$ cat src/rtl/atomrvcore_pkg.sv
`default_nettype none
// +----------------------------------------------------------------------+
// | atomrvcore_pkg: shared types and defaults for the atomRVCORE pipe     |
// | Rev 1.0                                                              |
// +----------------------------------------------------------------------+
package atomrvcore_pkg;

    localparam int c_DATAWIDTH_DFLT        = 32;
    localparam int c_REG_ADRESS_WIDTH_DFLT = 5;

    typedef enum logic [1:0] {
        EX_RUN      = 2'd0,
        EX_LD_STALL = 2'd1,
        EX_FLUSH    = 2'd2
    } ex_ctrl_state_e;

    localparam logic [1:0] c_EX_STATE_RST = 2'(EX_RUN);
    localparam logic       c_CTRL_RST     = 1'b0;

endpackage : atomrvcore_pkg
`default_nettype wire

$ cat src/rtl/atomrvcore_ld_hazard_det.sv
`default_nettype none
// +----------------------------------------------------------------------+
// | atomrvcore_ld_hazard_det: load-use compare of decode vs ALU register  |
// | Rev 1.0                                                              |
// +----------------------------------------------------------------------+
module atomrvcore_ld_hazard_det
    import atomrvcore_pkg::*;
#(
    parameter int REG_ADRESS_WIDTH = c_REG_ADRESS_WIDTH_DFLT
) (
    input  logic                        id_valid_i,
    input  logic [REG_ADRESS_WIDTH-1:0] id_rs1_i,
    input  logic [REG_ADRESS_WIDTH-1:0] id_rs2_i,
    input  logic                        id_rs1_use_i,
    input  logic                        id_rs2_use_i,
    input  logic                        ex_valid_i,
    input  logic                        ex_load_i,
    input  logic                        ex_rwr_en_i,
    input  logic [REG_ADRESS_WIDTH-1:0] ex_rd_i,
    output logic                        hz_o
);

    logic w_ex_writes_load;
    logic w_rs1_match;
    logic w_rs2_match;

    // x0 is hard-wired, so a load targeting it never produces a dependency
    assign w_ex_writes_load = ex_valid_i & ex_load_i & ex_rwr_en_i & (ex_rd_i != '0);
    assign w_rs1_match      = id_rs1_use_i & (id_rs1_i == ex_rd_i);
    assign w_rs2_match      = id_rs2_use_i & (id_rs2_i == ex_rd_i);
    assign hz_o             = w_ex_writes_load & id_valid_i & (w_rs1_match | w_rs2_match);

endmodule : atomrvcore_ld_hazard_det
`default_nettype wire

$ cat src/rtl/atomrvcore_ex_ctrl.sv
`default_nettype none
// +----------------------------------------------------------------------+
// | atomrvcore_ex_ctrl: execute-stage stall/flush/redirect sequencer      |
// | Rev 1.0                                                              |
// +----------------------------------------------------------------------+
module atomrvcore_ex_ctrl
    import atomrvcore_pkg::*;
#(
    parameter int DATAWIDTH        = c_DATAWIDTH_DFLT,
    parameter int REG_ADRESS_WIDTH = c_REG_ADRESS_WIDTH_DFLT,
    parameter int FLUSH_DEPTH      = 2,
    parameter int LOAD_STALL_CYC   = 1,
    parameter int CNT_WIDTH        = 16
) (
    input  logic                        clk_i,
    input  logic                        rst_ni,
    input  logic                        id_valid_i,
    input  logic [REG_ADRESS_WIDTH-1:0] id_rs1_i,
    input  logic [REG_ADRESS_WIDTH-1:0] id_rs2_i,
    input  logic                        id_rs1_use_i,
    input  logic                        id_rs2_use_i,
    input  logic                        ex_valid_i,
    input  logic                        ex_load_i,
    input  logic [REG_ADRESS_WIDTH-1:0] ex_rd_i,
    input  logic                        ex_rwr_en_i,
    input  logic                        ex_br_taken_i,
    input  logic                        ex_jal_i,
    input  logic                        ex_jalr_i,
    input  logic [DATAWIDTH-1:0]        ex_target_i,
    input  logic                        mem_busy_i,
    input  logic                        cnt_clr_i,
    output logic                        if_stall_o,
    output logic                        id_stall_o,
    output logic                        ex_stall_o,
    output logic                        ex_bubble_o,
    output logic                        if_flush_o,
    output logic                        id_flush_o,
    output logic                        redirect_o,
    output logic [DATAWIDTH-1:0]        redirect_pc_o,
    output logic [1:0]                  state_o,
    output logic [CNT_WIDTH-1:0]        stall_cnt_o,
    output logic [CNT_WIDTH-1:0]        flush_cnt_o
);

    localparam logic [1:0] c_ST_RUN      = 2'(EX_RUN);
    localparam logic [1:0] c_ST_LD_STALL = 2'(EX_LD_STALL);
    localparam logic [1:0] c_ST_FLUSH    = 2'(EX_FLUSH);

    localparam int c_DCNT_MAX = (FLUSH_DEPTH > LOAD_STALL_CYC) ? FLUSH_DEPTH - 1 : LOAD_STALL_CYC - 1;
    localparam int c_DCNT_W   = (c_DCNT_MAX > 1) ? $clog2(c_DCNT_MAX + 1) : 1;
    localparam logic [c_DCNT_W-1:0] c_FLUSH_INIT = c_DCNT_W'(FLUSH_DEPTH - 1);
    localparam logic [c_DCNT_W-1:0] c_LD_INIT    = c_DCNT_W'(LOAD_STALL_CYC - 1);

    logic [1:0]           r_state;
    logic [1:0]           w_state_nxt;
    logic [c_DCNT_W-1:0]  r_dcnt;
    logic [c_DCNT_W-1:0]  w_dcnt_nxt;
    logic [CNT_WIDTH-1:0] r_stall_cnt;
    logic [CNT_WIDTH-1:0] r_flush_cnt;

    logic w_hz;
    logic w_redir;
    logic w_if_stall, w_id_stall, w_ex_stall, w_bubble;
    logic w_if_flush, w_id_flush, w_redirect;
    logic [DATAWIDTH-1:0] w_redirect_pc;

    atomrvcore_ld_hazard_det #(
        .REG_ADRESS_WIDTH (REG_ADRESS_WIDTH)
    ) u_ld_hazard_det (
        .id_valid_i   (id_valid_i),
        .id_rs1_i     (id_rs1_i),
        .id_rs2_i     (id_rs2_i),
        .id_rs1_use_i (id_rs1_use_i),
        .id_rs2_use_i (id_rs2_use_i),
        .ex_valid_i   (ex_valid_i),
        .ex_load_i    (ex_load_i),
        .ex_rwr_en_i  (ex_rwr_en_i),
        .ex_rd_i      (ex_rd_i),
        .hz_o         (w_hz)
    );

    assign w_redir = ex_valid_i & (ex_br_taken_i | ex_jal_i | ex_jalr_i);

    always_comb begin
        w_if_stall    = 1'b0;
        w_id_stall    = 1'b0;
        w_ex_stall    = 1'b0;
        w_bubble      = 1'b0;
        w_if_flush    = 1'b0;
        w_id_flush    = 1'b0;
        w_redirect    = 1'b0;
        w_redirect_pc = '0;
        w_state_nxt   = r_state;
        w_dcnt_nxt    = r_dcnt;

        // Memory busy freezes everything; the held ALU register replays any redirect later
        if (mem_busy_i) begin
            w_if_stall = 1'b1;
            w_id_stall = 1'b1;
            w_ex_stall = 1'b1;
            if (r_state == 2'd3) begin
                w_state_nxt = c_ST_RUN;
                w_dcnt_nxt  = '0;
            end
        end else begin
            case (r_state)
                c_ST_RUN, c_ST_LD_STALL: begin
                    if (w_redir) begin
                        w_redirect    = 1'b1;
                        w_if_flush    = 1'b1;
                        w_id_flush    = 1'b1;
                        w_bubble      = 1'b1;
                        w_redirect_pc = {ex_target_i[DATAWIDTH-1:1], ex_target_i[0] & ~ex_jalr_i};
                        if (FLUSH_DEPTH > 1) begin
                            w_state_nxt = c_ST_FLUSH;
                            w_dcnt_nxt  = c_FLUSH_INIT;
                        end else begin
                            w_state_nxt = c_ST_RUN;
                            w_dcnt_nxt  = '0;
                        end
                    end else if (r_state == c_ST_LD_STALL) begin
                        w_if_stall = 1'b1;
                        w_id_stall = 1'b1;
                        w_bubble   = 1'b1;
                        if (r_dcnt <= 1) begin
                            w_state_nxt = c_ST_RUN;
                            w_dcnt_nxt  = '0;
                        end else begin
                            w_dcnt_nxt = r_dcnt - 1'b1;
                        end
                    end else if (w_hz) begin
                        w_if_stall = 1'b1;
                        w_id_stall = 1'b1;
                        w_bubble   = 1'b1;
                        if (LOAD_STALL_CYC > 1) begin
                            w_state_nxt = c_ST_LD_STALL;
                            w_dcnt_nxt  = c_LD_INIT;
                        end
                    end
                end
                c_ST_FLUSH: begin
                    w_if_flush = 1'b1;
                    w_id_flush = 1'b1;
                    w_bubble   = 1'b1;
                    if (r_dcnt <= 1) begin
                        w_state_nxt = c_ST_RUN;
                        w_dcnt_nxt  = '0;
                    end else begin
                        w_dcnt_nxt = r_dcnt - 1'b1;
                    end
                end
                default: begin
                    w_state_nxt = c_ST_RUN;
                    w_dcnt_nxt  = '0;
                end
            endcase
        end
    end

    always_ff @(posedge clk_i or negedge rst_ni) begin
        if (!rst_ni) begin
            r_state <= c_EX_STATE_RST;
            r_dcnt  <= '0;
        end else begin
            r_state <= w_state_nxt;
            r_dcnt  <= w_dcnt_nxt;
        end
    end

    always_ff @(posedge clk_i or negedge rst_ni) begin
        if (!rst_ni) begin
            r_stall_cnt <= '0;
            r_flush_cnt <= '0;
        end else if (cnt_clr_i) begin
            r_stall_cnt <= '0;
            r_flush_cnt <= '0;
        end else begin
            if (w_id_stall && (r_stall_cnt != '1))
                r_stall_cnt <= r_stall_cnt + 1'b1;
            if (w_redirect && (r_flush_cnt != '1))
                r_flush_cnt <= r_flush_cnt + 1'b1;
        end
    end

    // Outputs are forced low for the whole time reset is asserted
    assign if_stall_o    = rst_ni ? w_if_stall : c_CTRL_RST;
    assign id_stall_o    = rst_ni ? w_id_stall : c_CTRL_RST;
    assign ex_stall_o    = rst_ni ? w_ex_stall : c_CTRL_RST;
    assign ex_bubble_o   = rst_ni ? w_bubble   : c_CTRL_RST;
    assign if_flush_o    = rst_ni ? w_if_flush : c_CTRL_RST;
    assign id_flush_o    = rst_ni ? w_id_flush : c_CTRL_RST;
    assign redirect_o    = rst_ni ? w_redirect : c_CTRL_RST;
    assign redirect_pc_o = rst_ni ? w_redirect_pc : '0;
    assign state_o       = r_state;
    assign stall_cnt_o   = r_stall_cnt;
    assign flush_cnt_o   = r_flush_cnt;

endmodule : atomrvcore_ex_ctrl
`default_nettype wire

$ cat config.mk
export PLATFORM = asap7
export DESIGN_NAME = atomrvcore_ex_ctrl
export DESIGN_NICKNAME = d
export VERILOG_FILES = /design/src/rtl/atomrvcore_pkg.sv /design/src/rtl/atomrvcore_ld_hazard_det.sv /design/src/rtl/atomrvcore_ex_ctrl.sv
export SDC_FILE = /design/constraint.sdc
export NUM_CORES = 1
export LEC_CHECK = 0
export ABC_AREA = 1
export BUFFER_PORTS_ARGS = -buffer_cell BUFx4_ASAP7_75t_R
export CORE_ASPECT_RATIO = 1.2
export CORE_MARGIN = 1.2
export CORE_UTILIZATION = 40
export CORNER = BC
export CTS_CLUSTER_DIAMETER = 10
export DETAILED_ROUTE_END_ITERATION = 12
export GPL_TIMING_DRIVEN = 0
export PLACE_DENSITY = 0.67
export SYNTH_ARGS = -nofsm -noshare
export SYNTH_HDL_FRONTEND = slang
export SYNTH_SLANG_ARGS = --single-unit
$ cat constraint.sdc
# times in ps, capacitances in fF
create_clock -name clk_i -period 285 [get_ports clk_i]
set_clock_uncertainty 5 [all_clocks]
set_input_delay 0 -clock clk_i [delete_from_list [all_inputs] [get_ports clk_i]]
set_output_delay 0 -clock clk_i [all_outputs]
set_load 2 [all_outputs]
# Word-level counts from Yosys, hierarchy flattened
# Cells that the tools add are included.
[word_totals] reg_bits=34 latchBits=0 ram_bits=0 rom_bits=0 input_bits=60 output_inout_bits=73 word_cells=67 memories=0
[classes] add_sub_neg=2 n_mul=0 n_div=0 order_cmp=0 eq_ne=9 shift=0 mux=32 bitwise_logic=13 reduce_logical=8
[ops] operator="32-bit 2-to-1 mux" n=4
[ops] operator="16-bit 2-to-1 mux" n=4
[ops] operator="16-bit by 1-bit adder with 16-bit output (second input constant)" n=2
[ops] operator="16-bit inequality test (second input constant)" n=2
[ops] operator="1-bit 2-to-1 mux" n=17
[ops] operator="5-bit == test" n=2
[ops] operator="2-bit 2-to-1 mux" n=5
[ops] operator="1-bit AND" n=9
[ops] operator="5-bit nonzero test" n=1
[ops] operator="2-bit == test (second input constant)" n=2
[ops] operator="4-bit inequality test (second input constant)" n=1
[ops] operator="1-bit one-hot mux with 2 select lines" n=2
[ops] operator="2-bit nonzero test" n=2
[ops] operator="1-bit bitwise OR" n=3
[ops] operator="2-bit by 1-bit == test with 1-bit output (second input constant)" n=1
[ops] operator="1-bit logical AND" n=2
[ops] operator="2-bit logical NOT" n=1
[ops] operator="2-bit by 1-bit inequality test with 1-bit output (second input constant)" n=1
[ops] operator="2-bit AND reduction" n=1
[ops] operator="2-bit OR reduction" n=1
[ops] operator="1-bit NOT" n=1

# Logic depth before layout (Yosys ltp)
# Gate-level depths: netlist of run 1.
[logic_depth] ltp_word=13 mapped_depth=10

# Cells and area by module
# A second synthesis of run 1 with hierarchy kept.
[hier_totals] cells_unflattened=345 area_unflattened_um2=42.909
[by_module_without_submodules] mod="atomrvcore_ex_ctrl" instances=1 cells_per_inst=321 area_each_um2=39.818 seq_area_each_um2=12.510
[by_module_without_submodules] mod="atomrvcore_ld_hazard_det" instances=1 cells_per_inst=24 area_each_um2=3.091 seq_area_each_um2=0.000

# Worst setup path after synthesis of run 1
# Ideal clock, no wire load.
[synth_path] kind="register to register" startpoint="reg r_flush_cnt[1], in the netlist flush_cnt_o[1]" endpoint="reg r_flush_cnt[1], in the netlist flush_cnt_o[1]" arrival_ps=208.2 required_time_ps=264.5 slack_ps=56.3 path_stages_with_launch=10 n_path_buf=1 synth_period_minus_slack_ps=228.7 path_cell_list="DFFASRHQNx1 NOR2x2 NAND2x2 NOR2x2 NAND3x2 NOR3x2 AOI21x1 BUFx12f NAND3x1 OAI21x1"
[synth_via] elab_chain_len=3 elab_cells_between_ends=6
[synth_lines] element="start, declared" line_no="atomrvcore_ex_ctrl.sv:59" text="logic [CNT_WIDTH-1:0] r_flush_cnt;"
[synth_lines] element="start signal, assigned" line_no="atomrvcore_ex_ctrl.sv:181" text="r_flush_cnt <= r_flush_cnt + 1'b1;"
[synth_lines] element="16-bit by 1-bit adder with 16-bit output / 16-bit inequality test (equally long branches)" line_no="atomrvcore_ex_ctrl.sv:181, atomrvcore_ex_ctrl.sv:180"
[synth_lines] element="16-bit 2-to-1 mux / 1-bit logical AND (equally long branches)" line_no="atomrvcore_ex_ctrl.sv:180" text="if (w_redirect && (r_flush_cnt != '1))"
[synth_lines] element="16-bit 2-to-1 mux / 2-bit nonzero test (equally long branches)"
# Parallel ways exist; a longest one is shown, timed or not. The select of a mux whose other input is x is not followed.
# A chain may end at the register's enable or synchronous reset.

# Worst setup path after layout of run 1
[layout_path] startpoint="reg r_flush_cnt[1], in the netlist flush_cnt_o[1]" endpoint="reg r_flush_cnt[8], in the netlist flush_cnt_o[8]"
# The elaborated chain is that of the path after synthesis.

==> results of run 1 <==
## cells in the final DEF (no fill, tap or decap), types with 6 or more instances in the layout
| cell | Yosys | final |
|---|---|---|
| XNOR2x2 | 7 | 7 |
| OA21x2 | 6 | 6 |
| AND2x2 | 6 | 6 |
| AOI21x1 | 22 | 22 |
| INVx1 | 44 | 44 |
| AO21x1 | 7 | 7 |
| XOR2x2 | 14 | 14 |
| TIEHIx1 | 1 | 33 |
| NAND3x1 | 16 | 16 |
| NOR2x2 | 7 | 7 |
| NOR2x1 | 25 | 25 |
| BUFx2 | 13 | 22 |
| BUFx4 | 0 | 135 |
| OAI21x1 | 17 | 17 |
| AND3x1 | 38 | 38 |
| NOR3x1 | 7 | 7 |
| DFFASRHQNx1 | 33 | 33 |
| NAND2x1 | 48 | 48 |
## flip-flops by register name, indices dropped and copies added, names as in the netlist
signal       flops
state_o          1
flush_cnt_o     16
stall_cnt_o     16
## worst max-delay path, cell delays in order (launching register included)
cell and delay, ps:
DFFASRHQNx1 59, NOR2x2 16, NAND2x2 16, NOR2x2 16, NAND3x2 19, NOR3x2 16
AOI21x1 39, BUFx12f 26, NAND3x1 9, OAI21x1 7
## worst max-delay path by stage
stage	endpoint	slack (ps)	depth (start not counted)
CTS	flush_cnt_o[8]	36	9
global route	flush_cnt_o[8]	24	9
floorplan	flush_cnt_o[1]	56	9
detailed placement	flush_cnt_o[8]	41	9
finish	flush_cnt_o[8]	37	9
global placement	flush_cnt_o[2]	40	9
## synth_stat cells (all sizes together) (2+ instances only)
master,count,area [um2]
NOR2,32,3.21
NOR3,8,1.41
AND3,38,3.32
NAND2,51,4.64
OAI21,17,1.98
AOI211,2,0.350
XOR2,14,2.25
OAI22,2,0.292
INV,52,2.51
DFFASRHQN,33,12.5
AND2,6,0.525
XNOR2,7,1.12
AO21,7,0.612
BUF,14,1.21
OA21,6,0.612
NAND3,20,3.73
AOI21,22,2.57
## cell families after synthesis
kind of cell,synth area share (%)
compound gates,15.4
xor+xnor,7.76
buf+inv,8.57
flops,28.8
other cells,0.202
simple gates,39.3
## final cells by class
type | count | area share, %
sequential | 33 | 20.1
clock buffer | 8 | 1.69
multi-input combinational | 236 | 43.6
tap | 82 | 3.85
buffer | 14 | 1.95
timing repair buffer | 138 | 22.3
inverter | 52 | 4.04
tie | 34 | 2.39
## routing by layer
| layer | global-route usage [%] | vias to the layer above | wire length, um |
|---|---|---|---|
| M7 | 0 | - | 0 |
| M5 | 1.79 | 0 | 27 |
| M6 | 0 | 0 | 0 |
| M4 | 2.92 | 31 | 136 |
| M1 | - | 1393 | - |
| M2 | 18.8 | 1904 | 419 |
| M3 | 15.3 | 189 | 487 |
## stage by stage
stage               hold WS (ps)  cells  setup slack [ps]  power (W)  area (um2)
global route                2.54    597              24.4   0.000454        62.1
finish                     -2.29    597              36.5   0.000439        62.1
detailed placement          7.70    581              40.6   0.000282        60.5
CTS                         2.53    597              36.2   0.000443        62.1
global placement            8.79    581              40.0   0.000282        60.5
floorplan                  -21.9    369              56.3   0.000215        44.8
## power by group
| group | internal, W | leakage (nW) | total, W | switching (W) |
|---|---|---|---|---|
| registers | 0.000111 | 3.35 | 0.000119 | 0.00000830 |
| clock network | 0.0000935 | 0.881 | 0.000158 | 0.0000641 |
| logic | 0.0000807 | 31.3 | 0.000163 | 0.0000821 |
==> impl_metrics.py, run 1 <==
metrics = {
    "sta": {
        "rsz0062_at_grt": "no",
        "setup_tns_ps": 0,
        "whs_ps": -2.29,
        "slew_headroom_pct": 64.3,
        "min_period_ps": 248,
        "slew_violations": 0,
        "fmax_ghz": 4.02,
        "setup-violations-final": 0,
        "worst_slew_pin_slew_ps": 114,
        "finalHoldViolCount": 2,
        "post-route-period-util_pct": 87.2,
    },
    "power": {
        "power_leakage_nw": 35.5,
        "powerDensity_mw_per_mm2": 7070,
        "irDropWorstVdd_v": 0.00289,
    },
    "cts": {
        "htree_levels": 2,
        "clockRootBuffer": "BUFx4",
        "cts_tree": "done",
        "cts_buffer_depth": 2,
        "cts_buffers": 5,
        "post_cts_resized": 0,
        "cts_hold_buf": 8,
        "cts.sink_count": 33,
        "clk_pin_slew_ps": 17,
        "clock_latency_ps": 42,
        "post-cts-setup-buffers": 0,
    },
    "run_status": {
        "violations": "hold timing",
        "status": "finished, violations left",
    },
    "critical_path": {
        "crit_fanout": 10,
        "crit_path_start": "flush_cnt_o[1]",
        "r2r_slack_ps": 37,
        "worst_ep_required_time_ps": 307,
        "arrival_ps": 271,
        "timing.rr.end": "flush_cnt_o[8]",
        "reg2reg_depth": 9,
        "end_kind": "flop",
        "cp-start-kind": "flop",
        "r2r_start": "flush_cnt_o[1]",
        "worstSetupPathType": "flop to flop",
    },
    "placed_design": {
        "io_buffers": 130,
        "place_congestion": 0.498,
        "place_hpwl_um": 856,
    },
    "synth": {
        "yosysWarnings": 1,
        "ys_seq_area_share_pct": 28.8,
        "ys.flop_type": "DFFASRHQNx1",
        "ys_async_sr_fraction_pct": 100,
        "synthDistinctLibCells": 32,
        "netlist_area_um2": 43.4,
        "syn_inst": 337,
        "syn_avg_cell_area_um2": 0.129,
        "synth-seq-cells": 33,
    },
    "route": {
        "wl_per_cell_um": 1.79,
        "wl_mm": 1.07,
        "first_iter_violations": 53,
        "firstDrtPassIters": 2,
        "ant_nets": 0,
        "vias_per_cell": 5.89,
        "dr_total_vias": 3517,
        "drc": 0,
    },
    "global_routing": {
        "grt_first_pass_wirelength_mm": 1.70,
        "track_usage_pct": 7.93,
        "grt_remaining_overflow": 0,
        "grt_max_degree": 34,
        "grt_pass1_vias": 3454,
    },
    "floorplan": {
        "placementRows": 41,
        "dieArea_um2": 164,
        "start_util_pct": 41.5,
        "die_h_um": 13.8,
        "die_x_um": 11.9,
        "coreArea_um2": 105,
        "io_pins": 133,
    },
    "final_layout": {
        "fin_nets": 574,
        "final_core_util_pct": 59.4,
        "multi_input_area_um2": 27.1,
        "syn_to_final_growth_pct": 43.1,
        "drive_above_1_share_pct": 42.1,
        "seqCellArea_um2": 12.5,
        "nFillCells": 642,
        "diodes": 0,
    },
    "min_path": {
        "min_path_type": "input port to asynchronous set/reset pin",
    },
    "flow_run": {
        "maxCapViolCount": 0,
    },
}
Power figures use the tool's default switching activity.
==> run 2, diff against run 1 <==
Settings changed: ABC_AREA 1 to 0, PLACE_DENSITY 0.67 to 0.7, SKIP_CTS_REPAIR_TIMING set to 1.
==> impl_metrics.py, run 2 <==
metrics = {
    "run_status": {
        "status": "completed",
    },
    "synth": {
        "yosys-top-cells-area": "DFFASRHQNx1, AND3x1, INVx1",
        "ys_seq_area_share_pct": 36.6,
        "synthTopCellsByCount": "AND3x1, INVx1, DFFASRHQNx1",
        "synth-seq-cells": 33,
        "netlist_area_um2": 34.2,
        "ys_async_sr_fraction_pct": 100,
        "yosysMostFrequentCell": "AND3x1",
        "yosysWarnings": 1,
        "yosysTopAreaCell": "DFFASRHQNx1",
        "ys.flop_type": "DFFASRHQNx1",
        "syn_inst": 276,
        "synthDistinctLibCells": 31,
        "syn_avg_cell_area_um2": 0.124,
        "yosysTopAreaCellShare_pct": 36.6,
    },
    "floorplan": {
        "io_pins": 133,
        "start_util_pct": 42.0,
        "coreArea_um2": 81.4,
        "dieArea_um2": 136,
        "die_x_um": 10.8,
        "placementRows": 36,
        "die_h_um": 12.5,
    },
    "power": {
        "irDropWorstVdd_v": 0.00290,
        "powerDensity_mw_per_mm2": 6230,
        "power_leakage_nw": 31.0,
    },
    "final_layout": {
        "diodes": 0,
        "final_common_cell": "BUFx4",
        "drive_above_1_share_pct": 45.9,
        "fin_nets": 514,
        "final_cell_mix": "BUFx4, AND3x1, INVx1",
        "syn_to_final_growth_pct": 53.2,
    },
    "cts": {
        "cts.sink_count": 33,
        "clock_latency_ps": 40,
        "clockRootBuffer": "BUFx2",
        "cts_buffer_depth": 2,
        "cts_tree": "done",
        "cts_buffers": 5,
        "clk_pin_slew_ps": 27,
        "htree_levels": 2,
    },
    "route": {
        "ant_nets": 0,
        "wl_um": 936,
        "dr_total_vias": 3173,
        "wl_per_cell_um": 1.78,
        "drc": 0,
        "firstDrtPassIters": 3,
        "m4_length_um": 85,
        "wl_m2_um": 352,
        "vias_per_cell": 6.02,
        "route.m3.wl_um": 433,
        "first_iter_violations": 61,
    },
    "critical_path": {
        "timing.rr.end": "flush_cnt_o[3]",
        "cp-start-kind": "flop",
        "r2r_start": "flush_cnt_o[0]",
        "worstSetupPathType": "flop to flop",
        "crit_fanout": 9,
        "worst_ep_required_time_ps": 307,
        "arrival_ps": 295,
        "reg2reg_depth": 8,
        "r2r_slack_ps": 12,
        "end_kind": "flop",
    },
    "min_path": {
        "min_path_type": "input port to flop",
        "hold_end": "state_o[1]",
        "hold_path_startpoint": "mem_busy_i",
        "hold_depth": 4,
    },
    "sta": {
        "rsz0062_at_grt": "no",
        "slew_violations": 0,
        "finalHoldViolCount": 0,
        "whs_ps": 2.00,
        "fmax_ghz": 3.66,
        "worst_slew_pin_slew_ps": 110,
        "setup_tns_ps": 0,
        "post-route-period-util_pct": 95.7,
        "min_period_ps": 273,
        "setup-violations-final": 0,
        "slew_headroom_pct": 65.7,
    },
    "placed_design": {
        "place_congestion": 0.588,
        "io_buffers": 130,
        "place_hpwl_um": 755,
    },
    "global_routing": {
        "grt_max_degree": 35,
        "grt_first_pass_wirelength_mm": 1.47,
        "grt_remaining_overflow": 0,
        "track_usage_pct": 8.27,
        "grt_pass1_vias": 2959,
    },
    "flow_run": {
        "maxCapViolCount": 0,
    },
}
==> run 2: cell types whose count changed in the layout (fill, tap and decap cells not counted), moves of 9 or more <==
| cell | delta |
|---|---|
| NAND3x1 | -16 |
| AND3x1 | +12 |
| OR4x1 | +9 |
| NAND2x1 | -34 |
| NOR2x1 | -16 |
| XOR2x2 | -13 |
| OR2x2 | +11 |
| OAI21x1 | -12 |
| AOI21x1 | -18 |
| OR3x1 | +11 |
==> run 2: stage by stage <==
stage          util [%]  power (W)  instance area (um2)  std cells  worst slack (ps)
2_1_floorplan         -   0.000158                 35.6        308              33.9
3_3_place_gp       62.6   0.000211                 50.9        510              20.9
3_5_place_dp       62.6   0.000212                 50.9        510              20.0
4_1_cts            63.5   0.000326                 51.7        518              13.8
5_1_grt            64.3   0.000339                 52.3        527              6.70
6_report           64.3   0.000326                 52.3        527              12.1
==> run 2: cell type report <==
cell class	instances	area [um2]
Tie cell	34	1.49
Sequential cell	33	12.5
Buffer	18	1.66
Clock inverter	2	0.146
Fill cell	485	29.0
Clock buffer	6	0.598
Timing Repair Buffer	139	13.9
Inverter	45	1.97
Tap cell	72	2.10
Multi-Input combinational cell	178	17.9
==> run 2: how the worst max path moves through the flow <==
stage	endpoint	from	slack (ps)
final	flush_cnt_o[3]	flush_cnt_o[0]	12
after global routing	flush_cnt_o[13]	flush_cnt_o[0]	7
after CTS	flush_cnt_o[3]	flush_cnt_o[0]	14
after detailed placement	flush_cnt_o[3]	flush_cnt_o[0]	20
after global placement	flush_cnt_o[3]	flush_cnt_o[0]	21
after floorplan	flush_cnt_o[13]	flush_cnt_o[0]	34
==> run 2: logic make-up (layout without fill, tap and decap cells) <==
family / count (synthesis) / in the layout / share of synthesized area [%]
flops: 33 / 33 / 36.6
other cells: 2 / 34 / 0.256
compound gates: 35 / 35 / 11.1
simple gates: 131 / 131 / 35.8
xor+xnor: 12 / 12 / 5.63
buf+inv: 63 / 210 / 10.6
==> run 2: critical path, cell delays in order, from the launching register on <==
cell,delay [ps]
DFFASRHQNx1,46
BUFx6f,18
OR4x1,32
OR5x1,45
OAI21x1,35
OR3x2,25
OR2x2,16
XNOR2x2,21
AND2x4,13
==> run 2: routing by layer <==
layer	track usage, %	part of all wire, %	up-vias
M7	0	0	-
M3	16.4	46	210
M2	17.2	38	1626
M1	-	-	1259
M5	3.66	7.1	0
M4	3.17	9.1	78
M6	0	0	0
==> run 2: power breakdown <==
group          leakage (nW)  switching, W  internal, W
clock network         0.544     0.0000648    0.0000512
registers              3.31    0.00000250    0.0000991
logic                  27.1     0.0000461    0.0000627
total                  31.0      0.000113     0.000213
